This design was run with modified .lib files in place of the original ASAP7 PDK's. Gate delays, capacitances and power were changed (see the excerpt below), so these are not the results of the original ASAP7. The PDK's .lef, .gds and wire RC files are unchanged.

[config.mk]
export PLATFORM = asap7
export DESIGN_NAME = booth_product_accumulator
export DESIGN_NICKNAME = d
export VERILOG_FILES = /design/src/rtl/booth_product_accumulator.sv
export SDC_FILE = /design/constraint.sdc
export NUM_CORES = 1
export LEC_CHECK = 0
export BUFFER_PORTS_ARGS = -buffer_cell BUFx2_ASAP7_75t_R
export CAP_MARGIN = 15
export CORE_UTILIZATION = 50
export CORNER = WC
export DETAILED_ROUTE_END_ITERATION = 12
export HOLD_SLACK_MARGIN = 8.0
export PLACE_DENSITY_LB_ADDON = 0.08
export SETUP_SLACK_MARGIN = 50.0
export SLEW_MARGIN = 10
export SYNTH_ARGS = -nofsm -noshare
export SYNTH_HDL_FRONTEND = slang
export SYNTH_SLANG_ARGS = --single-unit
export WC_NLDM_LIB_FILES = /design/modified/asap7sc7p5t_AO_RVT_SS_nldm_211120.lib /design/modified/asap7sc7p5t_INVBUF_RVT_SS_nldm_220122.lib /design/modified/asap7sc7p5t_OA_RVT_SS_nldm_211120.lib /design/modified/asap7sc7p5t_SIMPLE_RVT_SS_nldm_211120.lib /design/modified/asap7sc7p5t_SEQ_RVT_SS_nldm_220123.lib
[constraint.sdc]
# times in ps, capacitances in fF
create_clock -name clk -period 860 [get_ports clk]
set_input_delay 172 -clock clk [delete_from_list [all_inputs] [get_ports clk]]
set_output_delay 172 -clock clk [all_outputs]
set_load 2 [all_outputs]
[src/rtl/booth_product_accumulator.sv]
// Signed product accumulator: sums up to N_TERMS products per result over valid/ready handshakes.
// Optional macro BOOTH_ACC_SAT_EN makes each add saturate instead of wrapping.
module booth_product_accumulator #(
  parameter int P_W     = 8,
  parameter int ACC_W   = 16,
  parameter int N_TERMS = 4,
  localparam int CNT_W  = $clog2(N_TERMS + 1)
) (
  input  logic             clk,
  input  logic             rst_n,
  input  logic             clear,
  input  logic             in_valid,
  output logic             in_ready,
  input  logic [P_W-1:0]   in_product,
  input  logic             in_last,
  output logic             out_valid,
  input  logic             out_ready,
  output logic [ACC_W-1:0] out_sum,
  output logic [CNT_W-1:0] out_count,
  output logic             out_ovf
);

  typedef enum logic {ST_ACCUM = 1'b0, ST_HOLD = 1'b1} state_t;

  localparam logic [CNT_W-1:0] LAST_CNT = CNT_W'(N_TERMS - 1);

`ifdef BOOTH_ACC_SAT_EN
  localparam logic [ACC_W-1:0] ACC_MAX = {1'b0, {(ACC_W-1){1'b1}}};
  localparam logic [ACC_W-1:0] ACC_MIN = {1'b1, {(ACC_W-1){1'b0}}};
`endif

  state_t           state_q, state_d;
  logic [ACC_W-1:0] acc_q, acc_d;
  logic [CNT_W-1:0] cnt_q, cnt_d;
  logic             ovf_q, ovf_d;
  logic             in_ready_q, in_ready_d;
  logic             out_valid_q, out_valid_d;
  logic [ACC_W-1:0] out_sum_q, out_sum_d;
  logic [CNT_W-1:0] out_count_q, out_count_d;
  logic             out_ovf_q, out_ovf_d;

  logic [ACC_W-1:0] prod_ext;
  logic [ACC_W-1:0] sum_raw;
  logic [ACC_W-1:0] sum_sel;
  logic             add_ovf;
  logic             accept;
  logic             close;
  logic [CNT_W-1:0] cnt_inc;

  always_comb begin
    prod_ext = {{(ACC_W-P_W){in_product[P_W-1]}}, in_product};
    sum_raw  = acc_q + prod_ext;
    // Overflow only possible when both operands share a sign.
    add_ovf  = (acc_q[ACC_W-1] == prod_ext[ACC_W-1]) &&
               (sum_raw[ACC_W-1] != acc_q[ACC_W-1]);
`ifdef BOOTH_ACC_SAT_EN
    if (add_ovf) begin
      sum_sel = acc_q[ACC_W-1] ? ACC_MIN : ACC_MAX;
    end else begin
      sum_sel = sum_raw;
    end
`else
    sum_sel = sum_raw;
`endif
    cnt_inc = cnt_q + CNT_W'(1);
    accept  = in_valid && in_ready_q;
    close   = accept && (in_last || (cnt_q == LAST_CNT));
  end

  always_comb begin
    state_d     = state_q;
    acc_d       = acc_q;
    cnt_d       = cnt_q;
    ovf_d       = ovf_q;
    in_ready_d  = in_ready_q;
    out_valid_d = out_valid_q;
    out_sum_d   = out_sum_q;
    out_count_d = out_count_q;
    out_ovf_d   = out_ovf_q;

    if (clear) begin
      state_d     = ST_ACCUM;
      acc_d       = '0;
      cnt_d       = '0;
      ovf_d       = 1'b0;
      in_ready_d  = 1'b1;
      out_valid_d = 1'b0;
    end else begin
      case (state_q)
        ST_ACCUM: begin
          if (accept) begin
            acc_d = sum_sel;
            cnt_d = cnt_inc;
            ovf_d = ovf_q | add_ovf;
          end
          if (close) begin
            state_d     = ST_HOLD;
            in_ready_d  = 1'b0;
            out_valid_d = 1'b1;
            out_sum_d   = sum_sel;
            out_count_d = cnt_inc;
            out_ovf_d   = ovf_q | add_ovf;
          end
        end
        ST_HOLD: begin
          if (out_ready) begin
            state_d     = ST_ACCUM;
            acc_d       = '0;
            cnt_d       = '0;
            ovf_d       = 1'b0;
            in_ready_d  = 1'b1;
            out_valid_d = 1'b0;
          end
        end
        default: begin
          state_d     = ST_ACCUM;
          in_ready_d  = 1'b1;
          out_valid_d = 1'b0;
        end
      endcase
    end
  end

  always_ff @(posedge clk or negedge rst_n) begin
    if (!rst_n) begin
      state_q     <= ST_ACCUM;
      acc_q       <= '0;
      cnt_q       <= '0;
      ovf_q       <= 1'b0;
      in_ready_q  <= 1'b1;
      out_valid_q <= 1'b0;
      out_sum_q   <= '0;
      out_count_q <= '0;
      out_ovf_q   <= 1'b0;
    end else begin
      state_q     <= state_d;
      acc_q       <= acc_d;
      cnt_q       <= cnt_d;
      ovf_q       <= ovf_d;
      in_ready_q  <= in_ready_d;
      out_valid_q <= out_valid_d;
      out_sum_q   <= out_sum_d;
      out_count_q <= out_count_d;
      out_ovf_q   <= out_ovf_d;
    end
  end

  assign in_ready  = in_ready_q;
  assign out_valid = out_valid_q;
  assign out_sum   = out_sum_q;
  assign out_count = out_count_q;
  assign out_ovf   = out_ovf_q;

endmodule

[asap7_excerpts/config.mk]
# Excerpt of asap7/config.mk
# The design's config.mk overrides what is set with ?=.
export DONT_USE_CELLS          = *x1p*_ASAP7* *xp*_ASAP7*
export DONT_USE_CELLS          += SDF* ICG*
export IO_PLACER_H             ?= M4
export IO_PLACER_V             ?= M5
export MIN_ROUTING_LAYER       ?= M2
export MIN_CLK_ROUTING_LAYER   ?= M4
export MAX_ROUTING_LAYER       ?= M7
[asap7_excerpts/tech.lef]
# Excerpt of asap7/lef/asap7_tech_1x_201209.lef
LAYER M2
  TYPE ROUTING ;
  DIRECTION HORIZONTAL ;
  WIDTH 0.018 ;
  PITCH 0.045 0.036 ;
END M2
LAYER M3
  TYPE ROUTING ;
  DIRECTION VERTICAL ;
  PITCH 0.036 ;
  WIDTH 0.018 ;
END M3
LAYER M4
  TYPE ROUTING ;
  DIRECTION HORIZONTAL ;
  PITCH 0.048 ;
  WIDTH 0.024 ;
END M4
LAYER M5
  TYPE ROUTING ;
  DIRECTION VERTICAL ;
  PITCH 0.048 ;
  WIDTH 0.024 ;
END M5
LAYER M6
  TYPE ROUTING ;
  DIRECTION HORIZONTAL ;
  PITCH 0.064 ;
  WIDTH 0.032 ;
END M6
LAYER M7
  TYPE ROUTING ;
  DIRECTION VERTICAL ;
  PITCH 0.064 ;
  WIDTH 0.032 ;
  TYPE ROUTING ;
  DIRECTION VERTICAL ;
END M7
# Excerpt of asap7/lef/asap7sc7p5t_28_R_1x_220121a.lef
SITE asap7sc7p5t
  CLASS CORE ;
  SIZE 0.054 BY 0.270 ;
END asap7sc7p5t
[asap7_excerpts/setRC.tcl]
# Excerpt of asap7/setRC.tcl
# kohm/um and fF/um, for estimates until the routed wires are extracted.
set_layer_rc -layer M2 -resistance 4.62311E-02 -capacitance 1.84542E-01
set_layer_rc -layer M3 -resistance 3.63251E-02 -capacitance 1.53955E-01
set_layer_rc -layer M4 -resistance 2.03083E-02 -capacitance 1.89434E-01
set_layer_rc -layer M5 -resistance 1.93005E-02 -capacitance 1.71593E-01
set_layer_rc -layer M6 -resistance 1.18619E-02 -capacitance 1.76146E-01
set_layer_rc -layer M7 -resistance 1.25311E-02 -capacitance 1.47030E-01
set_wire_rc -signal -resistance 3.23151E-02 -capacitance 1.73323E-01
set_wire_rc -clock -resistance 5.13971E-02 -capacitance 1.44549E-01
[asap7_excerpts/modified/cells.lib]
/* modified .lib: these are not the original PDK's values */
/* An excerpt, not the whole library; the values are the modified ones that the flow read. Cells:
   for some kinds of gate, the type with the most total area after synthesis of the first run. Some
   cells of the worst setup path after layout of the first run are included. Some of that path's
   arcs have their delay table, with only the index points near the path's slews and loads. Where
   several tables fit an arc's edges, the slowest sets its delay; tables that set no delay on this
   path are left out. The other tables are samples, cut to their first index points. Units and
   nominal conditions, the same in each file, are given once. Other cells, attributes and tables are
   omitted. */
/* /design/modified/asap7sc7p5t_AO_RVT_SS_nldm_211120.lib (modified) */
library (asap7sc7p5t_AO_RVT_SS_nldm_211120) {
  delay_model : table_lookup;
  capacitive_load_unit (1,ff);
  leakage_power_unit : "1pW";
  time_unit : "1ps";
  voltage_unit : "1V";
  input_threshold_pct_fall : 50;
  input_threshold_pct_rise : 50;
  nom_voltage : 0.63;
  output_threshold_pct_fall : 50;
  output_threshold_pct_rise : 50;
  slew_lower_threshold_pct_fall : 10;
  slew_lower_threshold_pct_rise : 10;
  slew_upper_threshold_pct_fall : 90;
  slew_upper_threshold_pct_rise : 90;
  lu_table_template (delay_template_7x7_x1) {
    variable_1 : input_net_transition;
    variable_2 : total_output_net_capacitance;
  }
  power_lut_template (power_template_7x7_x1) {
    variable_1 : input_transition_time;
    variable_2 : total_output_net_capacitance;
  }
  cell (AO21x1_ASAP7_75t_R) {
    area : 0.08748;
    leakage_power () {
      value : 1100.94;
    }
    pin (Y) {
      direction : output;
      function : "(A1 * A2) + (B)";
      timing () {
        related_pin : "A1";
        timing_sense : positive_unate;
        timing_type : combinational;
        cell_rise (delay_template_7x7_x1) {
          index_1 ("5, 10");
          index_2 ("0.72, 1.44, 2.88");
          values ( \
            "13.9823, 16.9577, 22.4394", \
            "14.6978, 17.675, 23.1559" \
          );
        }
      }
      internal_power () {
        related_pin : "B";
        when : "(!A1 * !A2)";
        rise_power (power_template_7x7_x1) {
          index_1 ("5, 10, 20");
          index_2 ("0.72, 1.44");
          values ( \
            "0.0503661, 0.0520184", \
            "0.0489072, 0.0506234", \
            "0.0462248, 0.0477432" \
          );
        }
      }
    }
    pin (A1) {
      direction : input;
      capacitance : 0.463055;
      rise_capacitance : 0.463055;
      fall_capacitance : 0.456354;
    }
    pin (A2) {
      direction : input;
      capacitance : 0.475427;
      rise_capacitance : 0.475213;
      fall_capacitance : 0.475427;
    }
    pin (B) {
      direction : input;
      capacitance : 0.476227;
      rise_capacitance : 0.472807;
      fall_capacitance : 0.476227;
    }
  }
}
/* /design/modified/asap7sc7p5t_INVBUF_RVT_SS_nldm_220122.lib (modified) */
library (asap7sc7p5t_INVBUF_RVT_SS_nldm_211120) {
  lu_table_template (delay_template_7x7_x1) {
    variable_1 : input_net_transition;
    variable_2 : total_output_net_capacitance;
  }
  cell (BUFx2_ASAP7_75t_R) {
    area : 0.0729;
    leakage_power () {
      value : 2357.38;
    }
    pin (Y) {
      direction : output;
      function : "A";
      timing () {
        related_pin : "A";
        timing_sense : positive_unate;
        timing_type : combinational;
        cell_rise (delay_template_7x7_x1) {
          index_1 ("10, 20");
          index_2 ("11.52, 23.04, 46.08");
          values ( \
            "35.9703, 58.1034, 102.402", \
            "38.118, 60.3186, 104.602" \
          );
        }
      }
    }
    pin (A) {
      direction : input;
      capacitance : 0.622995;
      rise_capacitance : 0.622995;
      fall_capacitance : 0.622841;
    }
  }
  cell (INVx1_ASAP7_75t_R) {
    area : 0.04374;
    leakage_power () {
      value : 558.655;
    }
    pin (Y) {
      direction : output;
      function : "!A";
      timing () {
        related_pin : "A";
        timing_sense : negative_unate;
        timing_type : combinational;
        cell_rise (delay_template_7x7_x1) {
          index_1 ("5, 10, 20, 40");
          index_2 ("0.72, 1.44");
          values ( \
            "6.7565, 9.94384", \
            "7.95974, 11.1691", \
            "10.3428, 13.6196", \
            "13.714, 18.2418" \
          );
        }
      }
    }
    pin (A) {
      direction : input;
      capacitance : 0.54404;
      rise_capacitance : 0.54404;
      fall_capacitance : 0.543425;
    }
  }
}
/* /design/modified/asap7sc7p5t_OA_RVT_SS_nldm_211120.lib (modified) */
library (asap7sc7p5t_OA_RVT_SS_nldm_211120) {
  lu_table_template (delay_template_7x7_x1) {
    variable_1 : input_net_transition;
    variable_2 : total_output_net_capacitance;
  }
  cell (OA211x2_ASAP7_75t_R) {
    area : 0.11664;
    pin (Y) {
      direction : output;
      function : "(A1 * B * C) + (A2 * B * C)";
      timing () {
        related_pin : "C";
        timing_sense : positive_unate;
        timing_type : combinational;
        when : "(A1 * A2 * B)";
        cell_fall (delay_template_7x7_x1) {
          index_1 ("10, 20");
          index_2 ("1.44, 2.88");
          values ( \
            "38.1158, 42.3245", \
            "40.3714, 44.5871" \
          );
        }
      }
    }
    pin (A1) {
      direction : input;
      capacitance : 0.393691;
      rise_capacitance : 0.391547;
      fall_capacitance : 0.393691;
    }
    pin (A2) {
      direction : input;
      capacitance : 0.418821;
      rise_capacitance : 0.418821;
      fall_capacitance : 0.418429;
    }
    pin (B) {
      direction : input;
      capacitance : 0.3175;
      rise_capacitance : 0.3175;
      fall_capacitance : 0.313143;
    }
    pin (C) {
      direction : input;
      capacitance : 0.326386;
      rise_capacitance : 0.326386;
      fall_capacitance : 0.320394;
    }
  }
  cell (OA21x2_ASAP7_75t_R) {
    area : 0.10206;
    leakage_power () {
      value : 1971.59;
    }
    pin (Y) {
      direction : output;
      function : "(A1 * B) + (A2 * B)";
    }
    pin (A1) {
      direction : input;
      capacitance : 0.446314;
      rise_capacitance : 0.442248;
      fall_capacitance : 0.446314;
    }
    pin (A2) {
      direction : input;
      capacitance : 0.472344;
      rise_capacitance : 0.472344;
      fall_capacitance : 0.471666;
    }
    pin (B) {
      direction : input;
      capacitance : 0.462499;
      rise_capacitance : 0.462499;
      fall_capacitance : 0.457226;
    }
  }
}
/* /design/modified/asap7sc7p5t_SIMPLE_RVT_SS_nldm_211120.lib (modified) */
library (asap7sc7p5t_SIMPLE_RVT_SS_nldm_211120) {
  lu_table_template (delay_template_7x7_x1) {
    variable_1 : input_net_transition;
    variable_2 : total_output_net_capacitance;
  }
  power_lut_template (power_template_7x7_x1) {
    variable_1 : input_transition_time;
    variable_2 : total_output_net_capacitance;
  }
  cell (AND3x1_ASAP7_75t_R) {
    area : 0.08748;
    leakage_power () {
      value : 1025.3;
    }
    pin (Y) {
      direction : output;
      function : "(A * B * C)";
    }
    pin (A) {
      direction : input;
      capacitance : 0.504775;
      rise_capacitance : 0.503282;
      fall_capacitance : 0.504775;
    }
    pin (B) {
      direction : input;
      capacitance : 0.470242;
      rise_capacitance : 0.470242;
      fall_capacitance : 0.461825;
    }
    pin (C) {
      direction : input;
      capacitance : 0.469516;
      rise_capacitance : 0.469516;
      fall_capacitance : 0.459472;
    }
  }
  cell (AND4x1_ASAP7_75t_R) {
    area : 0.10206;
    pin (Y) {
      direction : output;
      function : "(A * B * C * D)";
      timing () {
        related_pin : "C";
        timing_sense : positive_unate;
        timing_type : combinational;
        cell_rise (delay_template_7x7_x1) {
          index_1 ("5, 10, 20, 40");
          index_2 ("0.72, 1.44");
          values ( \
            "38.4233, 44.2768", \
            "39.4858, 45.3676", \
            "41.3492, 47.2191", \
            "44.8706, 50.7061" \
          );
        }
      }
    }
    pin (A) {
      direction : input;
      capacitance : 0.508816;
      rise_capacitance : 0.508211;
      fall_capacitance : 0.508816;
    }
    pin (B) {
      direction : input;
      capacitance : 0.470066;
      rise_capacitance : 0.470066;
      fall_capacitance : 0.461961;
    }
    pin (C) {
      direction : input;
      capacitance : 0.466724;
      rise_capacitance : 0.466724;
      fall_capacitance : 0.457211;
    }
    pin (D) {
      direction : input;
      capacitance : 0.484363;
      rise_capacitance : 0.484363;
      fall_capacitance : 0.473618;
    }
  }
  cell (FAx1_ASAP7_75t_R) {
    area : 0.20412;
    leakage_power () {
      value : 2759.11;
    }
    pin (CON) {
      direction : output;
      function : "(!A * !B) + (!A * !CI) + (!B * !CI)";
      timing () {
        related_pin : "A";
        timing_sense : negative_unate;
        timing_type : combinational;
        cell_rise (delay_template_7x7_x1) {
          index_1 ("5, 10, 20");
          index_2 ("0.72, 1.44, 2.88");
          values ( \
            "27.5729, 36.3937, 53.8872", \
            "29.1835, 38.0313, 55.5667", \
            "32.0285, 40.9078, 58.4267" \
          );
        }
      }
    }
    pin (SN) {
      direction : output;
      function : "(A * B * !CI) + (A * !B * CI) + (!A * B * CI) + (!A * !B * !CI)";
    }
    pin (A) {
      direction : input;
      capacitance : 1.95045;
      rise_capacitance : 1.95045;
      fall_capacitance : 1.94662;
    }
    pin (B) {
      direction : input;
      capacitance : 2.13413;
      rise_capacitance : 2.13295;
      fall_capacitance : 2.13413;
    }
    pin (CI) {
      direction : input;
      capacitance : 1.61948;
      rise_capacitance : 1.61414;
      fall_capacitance : 1.61948;
    }
  }
  cell (NAND2x1_ASAP7_75t_R) {
    area : 0.08748;
    leakage_power () {
      value : 1295.27;
    }
    pin (Y) {
      direction : output;
      function : "(!A) + (!B)";
      timing () {
        related_pin : "B";
        timing_sense : negative_unate;
        timing_type : combinational;
        cell_fall (delay_template_7x7_x1) {
          index_1 ("80, 160");
          index_2 ("11.52, 23.04");
          values ( \
            "61.8572, 99.3517", \
            "81.6577, 119.834" \
          );
        }
      }
    }
    pin (A) {
      direction : input;
      capacitance : 0.924899;
      rise_capacitance : 0.924899;
      fall_capacitance : 0.89242;
    }
    pin (B) {
      direction : input;
      capacitance : 0.924444;
      rise_capacitance : 0.924352;
      fall_capacitance : 0.924444;
    }
  }
  cell (NOR2x1_ASAP7_75t_R) {
    area : 0.08748;
    leakage_power () {
      value : 933.246;
    }
    pin (Y) {
      direction : output;
      function : "(!A * !B)";
      timing () {
        related_pin : "A";
        timing_sense : negative_unate;
        timing_type : combinational;
        cell_rise (delay_template_7x7_x1) {
          index_1 ("5, 10, 20");
          index_2 ("0.72, 1.44, 2.88");
          values ( \
            "8.22737, 10.9709, 16.3982", \
            "9.19031, 11.9542, 17.4038", \
            "10.8573, 13.6419, 19.1246" \
          );
        }
      }
    }
    pin (A) {
      direction : input;
      capacitance : 0.846185;
      rise_capacitance : 0.821783;
      fall_capacitance : 0.846185;
    }
    pin (B) {
      direction : input;
      capacitance : 0.860089;
      rise_capacitance : 0.860089;
      fall_capacitance : 0.858538;
    }
  }
  cell (OR3x1_ASAP7_75t_R) {
    area : 0.08748;
    leakage_power () {
      value : 1177.71;
    }
    pin (Y) {
      direction : output;
      function : "(A) + (B) + (C)";
      timing () {
        related_pin : "A";
        timing_sense : positive_unate;
        timing_type : combinational;
        cell_fall (delay_template_7x7_x1) {
          index_1 ("160, 320");
          index_2 ("0.72, 1.44, 2.88");
          values ( \
            "50.6073, 54.8143, 61.5525", \
            "63.7736, 68.2745, 75.3083" \
          );
        }
      }
    }
    pin (A) {
      direction : input;
      capacitance : 0.664507;
      rise_capacitance : 0.664507;
      fall_capacitance : 0.663611;
    }
    pin (B) {
      direction : input;
      capacitance : 0.618193;
      rise_capacitance : 0.610214;
      fall_capacitance : 0.618193;
    }
    pin (C) {
      direction : input;
      capacitance : 0.618823;
      rise_capacitance : 0.608013;
      fall_capacitance : 0.618823;
    }
  }
  cell (TIEHIx1_ASAP7_75t_R) {
    area : 0.04374;
    leakage_power () {
      value : 0.981812;
    }
    pin (H) {
      direction : output;
      function : "1";
    }
  }
  cell (XNOR2x2_ASAP7_75t_R) {
    area : 0.16038;
    leakage_power () {
      value : 4263.95;
    }
    pin (Y) {
      direction : output;
      function : "(A * B) + (!A * !B)";
      timing () {
        related_pin : "A";
        timing_sense : positive_unate;
        timing_type : combinational;
        when : "B";
        cell_rise (delay_template_7x7_x1) {
          index_1 ("5, 10, 20");
          index_2 ("1.44, 2.88, 5.76");
          values ( \
            "19.6578, 23.2857, 29.554", \
            "20.4736, 24.1027, 30.3717", \
            "22.0815, 25.704, 31.9749" \
          );
        }
      }
      internal_power () {
        related_pin : "B";
        when : "!A";
        rise_power (power_template_7x7_x1) {
          index_1 ("5, 10, 20");
          index_2 ("1.44, 2.88, 5.76");
          values ( \
            "0.246702, 0.250222, 0.253629", \
            "0.244445, 0.247891, 0.251311", \
            "0.242218, 0.245684, 0.249121" \
          );
        }
      }
    }
    pin (A) {
      direction : input;
      capacitance : 1.07361;
      rise_capacitance : 1.07264;
      fall_capacitance : 1.07361;
    }
    pin (B) {
      direction : input;
      capacitance : 1.02196;
      rise_capacitance : 1.02196;
      fall_capacitance : 0.920641;
    }
  }
}
/* /design/modified/asap7sc7p5t_SEQ_RVT_SS_nldm_220123.lib (modified) */
library (asap7sc7p5t_SEQ_RVT_SS_nldm_220123) {
  lu_table_template (delay_template_7x7) {
    variable_1 : input_net_transition;
    variable_2 : total_output_net_capacitance;
  }
  power_lut_template (passive_power_template_7x1) {
    variable_1 : input_transition_time;
  }
  cell (DFFASRHQNx1_ASAP7_75t_R) {
    area : 0.37908;
    leakage_power () {
      value : 3043.34;
    }
    pin (QN) {
      direction : output;
      function : "IQN";
      timing () {
        related_pin : "CLK";
        timing_sense : non_unate;
        timing_type : rising_edge;
        cell_rise (delay_template_7x7) {
          index_1 ("5, 10, 20");
          index_2 ("0.72, 1.44");
          values ( \
            "57.3124, 63.4918", \
            "58.7124, 64.9029", \
            "61.5383, 67.7348" \
          );
        }
      }
    }
    pin (CLK) {
      direction : input;
      capacitance : 0.4904;
      rise_capacitance : 0.4904;
      fall_capacitance : 0.489737;
      internal_power () {
        when : "(!D * !RESETN * !SETN * !QN)";
        rise_power (passive_power_template_7x1) {
          index_1 ("5, 10");
          values ( \
            "0.108257, 0.107455" \
          );
        }
      }
    }
    pin (D) {
      direction : input;
      capacitance : 0.596426;
      rise_capacitance : 0.596426;
      fall_capacitance : 0.589513;
    }
    pin (RESETN) {
      direction : input;
      capacitance : 0.795548;
      rise_capacitance : 0.795548;
      fall_capacitance : 0.792205;
    }
    pin (SETN) {
      direction : input;
      capacitance : 1.15984;
      rise_capacitance : 1.15984;
      fall_capacitance : 1.15927;
    }
    ff (IQN,IQNN) {
      clear : "!SETN";
      clocked_on : "CLK";
      next_state : "!D";
      preset : "!RESETN";
    }
  }
}
The following results are with the modified .lib, not the original.
## Word level (Yosys, flattened, before mapping)

Index checks and enable logic that the tools add are counted.

- $add $sub $neg: 2
- $mul: 0
- Div/mod/pow operators: 0
- $lt $le $gt $ge: 0
- Equal/unequal tests: 6
- Shifts and indexed selects: 0
- Multiplexer cells: 23
- Bitwise operators: 3
- Reduce and logical (&&, ||, !) cells: 7

Operator list:

| cell | number |
|---|---|
| two-way mux 16 bit | 3 |
| case mux 16 bit (2 select lines) | 1 |
| adder 16 bit | 1 |
| two-way mux 1 bit | 11 |
| two-way mux 3 bit | 3 |
| inequality test 3 bit (second input constant) | 3 |
| case mux 1 bit (2 select lines) | 4 |
| case mux 3 bit (2 select lines) | 1 |
| AND reduction 2 bit | 2 |
| adder 3 x 1 -> 3 bit (second input constant) | 1 |
| == test 3 x 2 -> 1 bit (second input constant) | 1 |
| logical AND 1 bit | 3 |
| AND reduction 3 bit | 1 |
| inverter 1 bit | 2 |
| == test 1 bit | 1 |
| logical OR 1 bit | 1 |
| inequality test 1 bit | 1 |
| bitwise OR 1 bit | 1 |

- Flip-flop bits (word level): 43
- Bits in latches: 0
- Bits in writable memories: 0
- Memory bits (read-only): 0
- Input port bits: 14
- Memories: 0

## Longest topological paths before layout

Gate-level depths: netlist of the first run.

- Depth after elaboration: 7
- Gate-level depth with buffers: 10
- Gate-level depth less buffers: 9

## Least setup slack after synthesis of the first run

Ideal clock, no wire load.

- Kind: input to register
- Start: input in_product[0]
- End: register acc_q[6]
- Library setup time: 25.1 ps
- Data arrival time: 413.9 ps
- Slack: 421.1 ps
- Cell stages on the path: 8
- Buffers on the path: 0
- Path through: AND2x2 -> FAx1 -> AO221x1 -> AND3x1 -> OA22x2 -> XNOR2x2 -> OAI21x1 -> OA21x2

- Longest elaborated chain between the ends: 4

RTL lines:

| element | RTL line | source |
|---|---|---|
| from (decl) | 14 | `input logic [P_W-1:0] in_product,` |
| adder 16 bit | 52 | `sum_raw = acc_q + prod_ext;` |
| two-way mux 16 bit | 91 | `if (accept) begin` |
| case mux 16 bit (2 select lines) | 89 | `case (state_q)` |
| two-way mux 16 bit | 81 | `if (clear) begin` |
| to (signal assigned) | 127 | `acc_q <= '0;` |
| to (signal assigned) | 137 | `acc_q <= acc_d;` |
| to (decl) | 33 | `logic [ACC_W-1:0] acc_q, acc_d;` |

No other way between the ends. The select of a mux whose other input is x is not followed.
A chain may end at the register's enable or synchronous reset.

## Final worst setup path of the first run

- Start: input clear
- End: register out_sum_q[10], in the netlist out_sum[10]

- Longest elaborated chain between the ends: 2

RTL lines:

| element | RTL line | source |
|---|---|---|
| from (decl) | 11 | `input logic clear,` |
| inverter 1 bit (no source line) | - |  |
| AND reduction 3 bit (no source line) | - |  |
| to (signal assigned) | 142 | `out_sum_q <= out_sum_d;` |
| to (decl) | 38 | `logic [ACC_W-1:0] out_sum_q, out_sum_d;` |

No other way between the ends.

## Cells and area after synthesis of the first run, for the excerpt's cell types

Instances and area:

| cell type | number | area (sq um) |
|---|---|---|
| DFFASRHQNx1 | 43 | 16.300 |
| XNOR2x2 | 20 | 3.208 |
| AO21x1 | 31 | 2.712 |
| INVx1 | 48 | 2.100 |
| OR3x1 | 20 | 1.750 |
| AND3x1 | 19 | 1.662 |
| OA21x2 | 15 | 1.531 |
| OA211x2 | 12 | 1.400 |
| BUFx2 | 16 | 1.166 |
| NOR2x1 | 13 | 1.137 |
| NAND2x1 | 12 | 1.050 |
| AND4x1 | 5 | 0.510 |
| FAx1 | 1 | 0.204 |
| TIEHIx1 | 1 | 0.044 |
| types not in the excerpt (24) | 92 | 11.649 |
| all cells | 348 | 46.423 |

## Slew, load and delay along the final worst setup path of the first run

Loads are pin plus wire capacitance. Wire resistance can move a delay away from a plain table lookup.

- Kind: input to register
- Arrival at the input port: 172.0 ps

Arcs:

| cell type | timing arc | edges | wire delay to the input (ps) | input slew (ps) | fanout | load (fF) | arc delay (ps) | output arrival (ps) |
|---|---|---|---|---|---|---|---|---|
| BUFx2 | A->Y | fall->fall | 0.0 | 0.2 | 4 | 2.51 | 17.7 | 189.7 |
| INVx1 | A->Y | fall->rise | 0.2 | 12.3 | 2 | 0.98 | 9.6 | 199.5 |
| AND4x1 | C->Y | rise->rise | 0.0 | 12.5 | 1 | 0.67 | 39.5 | 239.0 |
| BUFx2 | A->Y | rise->rise | 0.0 | 19.7 | 32 | 21.57 | 55.1 | 294.2 |
| NAND2x1 | B->Y | rise->fall | 4.5 | 102.6 | 26 | 20.78 | 94.8 | 393.5 |
| OR3x1 | A->Y | fall->fall | 5.9 | 164.1 | 1 | 0.48 | 49.5 | 448.9 |
| OA211x2 | C->Y | fall->fall | 0.0 | 14.4 | 1 | 0.63 | 36.7 | 485.7 |

- Data arrival time: 485.7 ps
- Data required time: 904.9 ps
- Slack: 419.1 ps

The following results are with the modified .lib, not the original.
==> results of run 1 <==
==> where the power goes <==
part | switching (mW) | total (mW) | internal [mW]
clock network | 0.0179 | 0.0234 | 0.00547
registers | 0.0148 | 0.0465 | 0.0317
logic | 0.0571 | 0.0970 | 0.0396
total | 0.0898 | 0.167 | 0.0767
==> synth_stat cells (12+ instances only) <==
master and number:
INVx1 48, DFFASRHQNx1 43, AO21x1 31, OR3x1 20, XNOR2x2 20, AND3x1 19, AND2x2 17, BUFx2 16
OA21x2 15, NOR2x1 13, NAND2x1 12, OA211x2 12
==> flip-flops by register name, summed over array words and instances (netlist names), 3 cells and up <==
name / count
out_sum: 16
cnt_q: 3
out_count: 3
acc_q: 16
==> area by class of cell <==
cell class / count / area (um2) / share of cell area (%)
Multi-Input combinational cell: 236 / 26.43 / 50.46
Sequential cell: 43 / 16.30 / 31.12
Timing Repair Buffer: 36 / 2.624 / 5.010
Inverter: 49 / 2.158 / 4.119
Tap cell: 70 / 2.041 / 3.896
Tie cell: 43 / 1.881 / 3.590
Clock buffer: 6 / 0.5395 / 1.030
Clock inverter: 2 / 0.4082 / 0.7793
==> critical path, cell delays in order <==
cell     delay [ps]
BUFx2            18
INVx1            10
AND4x1           40
BUFx2            55
NAND2x1          95
OR3x1            50
OA211x2          37
==> logic make-up after synthesis <==
logic type	count (synthesis)
XOR/XNOR	30
adder cells (fa/ha/maj)	2
other	1
AND/OR/NAND/NOR	104
buffers and inverters	68
AO/OA/AOI/OAI	100
flip-flops	43
==> final timing paths <==
| path | slack (ps) | end | cells past startpoint |
|---|---|---|---|
| max | 419 | out_sum[10] | 7 |
| min in group asynchronous | 146 | out_sum[1] | 1 |
| max reg2reg | 467 | out_sum[6] | 5 |
| max in group asynchronous | 622 | in_ready | 1 |
| min reg2reg | 55 | ovf_q | 1 |
| min | 55 | ovf_q | 1 |
==> metal layers <==
layer	vias to the layer above	track usage (%)	routed length, um
M3	127	16.29	431
M1	1271	-	-
M7	-	0	0
M5	0	2.081	24
M4	30	1.803	57
M6	0	0	0
M2	1829	17.56	336
==> flow_summary.toml, run 1 <==
[yosys]
synth_area_um2 = 46.42
synth_cell_types = 38
synth_xor_area_share_pct = 10.36
synth-async-reset-ratio_pct = 100.0
synth-simple-area-share_pct = 20.63
ys.flop_type = "DFFASRHQNx1"
synth_comb_area_leader = "compound AO/OA/AOI/OAI gates"
netlist.area_leader.share_pct = 35.11
synth_compound_area_share_pct = 25.22
synth_area_leaders = "DFFASRHQNx1 (35%), XNOR2x2 (6.9%), AO21x1 (5.8%), INVx1 (4.5%), OR3x1 (3.8%)"
synthAdderAreaFrac_pct = 0.7224
yosysTopAreaCell = "DFFASRHQNx1"
syn_avg_cell_area_um2 = 0.1334
synth-seq-cells = 43
yosysSeqAreaShare_pct = 35.11
ys_warn_count = 1
synth_cells = 348

[cts]
numCtsBuffers = 5
cts_hold_buf = 0
cts_buffer_depth = 2
cts-root-buf = "BUFx2"
clock_latency_ps = 53
path_clk_slew_ps = 43
postCtsSetupBuffers = 0
cts_sinks = 43
cts_resized = 0
htreeDepth = 2
cts_tree = "built"

[layout]
post-route-util_pct = 58.00
diodes = 0
nFillCells = 529
fin_cells = 485
final_cell_area_um2 = 52.39
area_growth_pct = 12.84
layout_common_cells = "INVx1 (48), DFFASRHQNx1 (43), TIEHIx1 (43)"
fin_nets = 429
drive_above_1_share_pct = 32.77
final_common_cell = "INVx1"

[run_status]
outcome = "complete, no violations"

[floorplanning]
fp.dieArea_um2 = 135.4
rows = 35
start_util_pct = 51.40
die_h_um = 11.64
pin_count = 36
die_x_um = 11.64
core_um2 = 90.32

[global_routing]
groute.usage.overall_pct = 7.765
grt_pass1_wl_um = 1377
grt_overflow = 0
grt_max_degree = 44
grt_pass1_vias = 3005

[sta]
setup_ws_ps = 419.1
relSlewSlack_pct = 24.09
slew_viol_final = 0
hold_viol = 0
fin_tns_setup_ps = 0
fin_crit_sh_pct = 51.26
rsz0062_at_grt = "false"
setup_viol = 0
clock_skew_ps = 7.202
worst_pin_slew_ps = 242.9
clock.fmax_mhz = 2268
period_minus_slack_ps = 440.9
fin_hold_ws_ps = 55.48

[placement]
place_congestion = 0.5545
place_inst = 477
hpwl_um = 596.6
port_buffers = 35
placed_cell_area_um2 = 51.44
pre_cts_ws_ps = 364.5

[worst_setup_path]
crit_start = "clear"
worst_ep_required_time_ps = 905
cp.arrival_ps = 486
worstSetupStartpointType = "primary input"
critical_path_class = "in2reg"
cp-end-kind = "flop"
critPathMaxFanout = 32
worstReg2RegStart = "cnt_q[0]"

[routing]
ant_nets = 0
drtPass1Iterations = 3
via_count = 3257
wl_per_cell_um = 1.748
drc = 0
viasPerCell = 6.715
drtIter0Drc = 78
wl_um = 848

[worst_hold_path]
min_path_type = "reg2reg"
min_from = "ovf_q"

[pwr]
peakVddDrop_uv = 859.3
powerDensity_nw_per_um2 = 3187
total_power_mw = 0.1670
power.leakage_nw = 430.8

[job]
drv_cap = 0
Note: power is estimated with default switching activity, not from simulation.
==> run 2: changes to the inputs <==
Clock period 860 ps to 370 ps, I/O delays scaled along.
The following results are with the modified .lib, not the original.
==> flow_summary.toml, run 2 (synthesized netlist as in run 1, its figures left out) <==
[sta]
worst_pin_slew_ps = 141.7
clock_skew_ps = 7.049
rsz0062_at_grt = "true"
slew_viol_final = 0
clock.fmax_mhz = 2885
setup_ws_ps = 23.37
fin_crit_sh_pct = 93.68
period_minus_slack_ps = 346.6
relSlewSlack_pct = 55.73
setup_viol = 0
hold_viol = 0

[placement]
placed_cell_area_um2 = 53.19
hpwl_um = 652.6
place_inst = 495
place_congestion = 0.5495
port_buffers = 35
pre_cts_ws_ps = -1.903

[global_routing]
grt_pass1_vias = 3229
grt_max_degree = 30
grt_overflow = 0
grt_pass1_wl_um = 1484
groute.usage.overall_pct = 8.367

[floorplanning]
pin_count = 36
die_h_um = 11.64
core_um2 = 90.32
rows = 35
start_util_pct = 51.40
fp.dieArea_um2 = 135.4
die_x_um = 11.64

[worst_setup_path]
worst_ep_required_time_ps = 400
critPathMaxFanout = 3
cp.arrival_ps = 377
cp-end-kind = "flop"
worstSetupStartpointType = "flop"
critical_path_class = "reg2reg"

[layout]
final_common_cell = "BUFx2"
post-route-util_pct = 61.40
drive_above_1_share_pct = 38.72
area_growth_pct = 19.47
fin_nets = 466
diodes = 0
layout_common_cells = "BUFx2 (67), INVx1 (49), DFFASRHQNx1 (43), TIEHIx1 (43), AO21x1 (31)"
final_cell_area_um2 = 55.46
fin_cells = 522

[pwr]
powerDensity_nw_per_um2 = 7376
power.leakage_nw = 493.3
peakVddDrop_uv = 2386

[routing]
via_count = 3493
wl_per_cell_um = 1.770
drc = 0
drtIter0Drc = 65
wl_um = 924
drtPass1Iterations = 4
ant_nets = 0
viasPerCell = 6.692

[cts]
cts_hold_buf = 0
cts-root-buf = "BUFx2"
cts_tree = "built"
cts_sinks = 43
clock_latency_ps = 52
numCtsBuffers = 5
cts_buffer_depth = 2
htreeDepth = 2
path_clk_slew_ps = 44

[run_status]
outcome = "complete, no violations"

[job]
drv_cap = 0

[worst_hold_path]
min_path_type = "in2reg"
==> run 2: cell count changes in the layout (fill, tap and decap cells not counted), moves of 2 or more <==
| cell | previous run | this run |
|---|---|---|
| AND2x2 | 17 | 15 |
| AND2x4 | 1 | 3 |
| AND3x1 | 19 | 17 |
| AND3x4 | 0 | 2 |
| BUFx2 | 41 | 67 |
| BUFx3 | 0 | 10 |
==> run 2: stage by stage <==
stage | hold slack (ps) | power [mW] | setup TNS, ps
2_1_floorplan | 41.44 | 0.2975 | 0
4_1_cts | 36.11 | 0.4079 | 0
3_3_place_gp | 57.04 | 0.3423 | 0
6_report | 36.56 | 0.4091 | 0
3_5_place_dp | 58.05 | 0.3449 | -1.903
5_1_grt | 33.59 | 0.4315 | 0
==> run 2: layout make-up <==
cell class                      count  area (um2)
Fill cell                         516       34.86
Multi-Input combinational cell    236       26.96
Sequential cell                    43       16.30
Timing Repair Buffer               73       5.540
Inverter                           49       2.158
Tap cell                           70       2.041
Tie cell                           43       1.881
Clock buffer                        5      0.3645
Clock inverter                      3      0.2187
==> run 2: power breakdown <==
group	switching, mW	internal, mW
combinational	0.159	0.108
clock	0.0405	0.00850
sequential	0.0184	0.0737
==> run 2: final timing paths <==
| check | depth (start not counted) | start | slack (ps) | to |
|---|---|---|---|---|
| max | 10 | acc_q[0] | 23 | acc_q[4] |
| min | 3 | out_ready | 37 | state_q |
| max reg2reg | 10 | acc_q[0] | 23 | acc_q[4] |
| min reg2reg | 1 | out_ovf | 56 | out_ovf |
| max in group asynchronous | 2 | rst_n | 245 | out_sum[11] |
| min in group asynchronous | 1 | rst_n | 39 | out_sum[1] |
==> run 2: what timing repair did <==
action | CTS | global route
pin swaps | 6 | 5
gates cloned | 0 | 0
endpoints found under the setup margin | 18 | 16
gates resized for setup | 2 | 1
setup buffers | 13 | 6
==> run 2: routing by layer <==
layer / share of wire (%) / up-vias / track usage [%] / routed length, um
M1: - / 1345 / - / -
M2: 40 / 1948 / 19.68 / 371
M3: 50 / 168 / 17.22 / 464
M4: 6.8 / 32 / 1.803 / 63
M5: 2.8 / 0 / 1.959 / 26
M6: 0 / 0 / 0 / 0
M7: 0 / - / 0 / 0
==> run 2: worst max-delay path, stage by stage, from the launching register on <==
cell and delay, ps:
DFFASRHQNx1 77, INVx1 19, AND2x4 27, FAx1 23, BUFx3 23, AO221x1 29
AND3x4 36, BUFx3 17, XNOR2x2 27, AND3x1 32, AO21x1 14
==> run 3: changes to the inputs <==
Settings changed: PLACE_DENSITY_LB_ADDON 0.08 to 0.3.
The following results are with the modified .lib, not the original.
==> flow_summary.toml, run 3 (synthesized netlist as in run 1, its figures left out) <==
[run_status]
outcome = "complete, no violations"

[sta]
clock.fmax_mhz = 2900
fin_tns_setup_ps = 0
setup_viol = 0
relSlewSlack_pct = 53.02
slew_viol_final = 0
worst_pin_slew_ps = 150.4
setup_ws_ps = 25.21
clock_skew_ps = 7.508
fin_crit_sh_pct = 93.19
rsz0062_at_grt = "true"
period_minus_slack_ps = 344.8
hold_viol = 0

[cts]
cts-root-buf = "BUFx2"
cts_hold_buf = 0
cts_tree = "built"
clock_latency_ps = 52
cts_buffer_depth = 2
htreeDepth = 2
path_clk_slew_ps = 43
cts_sinks = 43
numCtsBuffers = 5

[layout]
drive_above_1_share_pct = 40.04
seqCellArea_um2 = 16.30
final_cell_area_um2 = 55.90
final_common_cell = "BUFx2"
area_growth_pct = 20.41
diodes = 0
post-route-util_pct = 61.89
multi_input_area_um2 = 26.99
fin_nets = 472
layout_common_cells = "BUFx2 (77), INVx1 (48), DFFASRHQNx1 (43), TIEHIx1 (43), AO21x1 (30)"
nFillCells = 503

[pwr]
p_clk_share_pct = 11.7
switching_share_pct = 53.16
power_switching_mw = 0.2180
power.leakage_nw = 502.5
seqPwrFrac_pct = 22.9
total_power_mw = 0.4101
peakVddDrop_uv = 2429
p_comb_share_pct = 65.4
p_int_mw = 0.1916
powerDensity_nw_per_um2 = 7336

[floorplanning]
die_x_um = 11.64
pin_count = 36
die_h_um = 11.64
fp.dieArea_um2 = 135.4
start_util_pct = 51.40
core_um2 = 90.32
rows = 35

[placement]
placed_cell_area_um2 = 53.25
place_congestion = 0.5854
hpwl_um = 667.5
pre_cts_ws_ps = -2.638
port_buffers = 35

[worst_hold_path]
min_path_type = "in2reg"
holdPathStages = 3

[global_routing]
grt_max_degree = 34
grt_pass1_wl_um = 1464
groute.usage.overall_pct = 8.229
grt_overflow = 0
use_m2_pct = 18.30
grt_util_m3_pct = 17.36
top_usage_layer = "M2"
use_m4_pct = 1.774
grt_pass1_vias = 3239

[job]
drv_cap = 0

[routing]
drtIter0Drc = 82
wl_um = 896
drc = 0
wl_per_cell_um = 1.700
ant_nets = 0
viasPerCell = 6.647
via_count = 3503
drtPass1Iterations = 4

[worst_setup_path]
worst_ep_required_time_ps = 398
cp-end-kind = "flop"
critical_path_class = "reg2reg"
cp.arrival_ps = 373
critPathMaxFanout = 3
r2r_cells = 10
worstSetupStartpointType = "flop"
==> run 3: path summary, 6_finish.rpt <==
path                       startpoint         end  slack (ps)
max                          acc_q[0]    acc_q[6]          25
min                         out_ready     state_q          39
max reg2reg                  acc_q[0]    acc_q[6]          25
min reg2reg                   out_ovf     out_ovf          56
max in group asynchronous       rst_n  out_sum[7]         238
min in group asynchronous       rst_n  out_sum[1]          43
==> run 3: per-stage QoR <==
| stage | hold slack, ps | std cells |
|---|---|---|
| after floorplan | 41.44 | 390 |
| after global placement | 56.87 | 496 |
| after detailed placement | 57.70 | 496 |
| after CTS | 38.10 | 520 |
| after global routing | 36.57 | 527 |
| final | 38.61 | 527 |
==> run 3: area by class of cell <==
cell class                      instances  area share (%)
Multi-Input combinational cell        236           48.28
Sequential cell                        43           29.16
Timing Repair Buffer                   79           10.69
Inverter                               49           3.860
Tap cell                               70           3.652
Tie cell                               43           3.365
Clock buffer                            5          0.6521
Clock inverter                          2          0.3391
==> run 3: power groups by stage <==
stage	clock network (mW)	logic, mW	registers [mW]
3_3_place_gp	0	0.245	0.0979
5_1_grt	0.0517	0.284	0.0963
2_1_floorplan	0	0.199	0.0982
6_report	0.0481	0.268	0.0940
4_1_cts	0.0488	0.265	0.0944
3_5_place_dp	0	0.247	0.0986
==> run 3: critical path: stages (launching register included) <==
cell	delay (ps)
DFFASRHQNx1	76
INVx1	17
AND2x4	27
FAx1	23
BUFx3	23
AO221x1	29
AND3x4	36
OA22x2	30
XNOR2x2	28
AO21x1	15
OA21x2	19
==> run 3: what timing repair did <==
item,CTS,global route
gates cloned,0,0
endpoints found under the setup margin,19,18
gates resized for setup,2,3
pin swaps,12,15
setup buffers,17,7
==> run 3: per-layer routing <==
layer  share of wire (%)  wire [um]
M2                    38        336
M3                    52        464
M4                   7.1         64
M5                   3.5         31
M6                     0          0
M7                     0          0
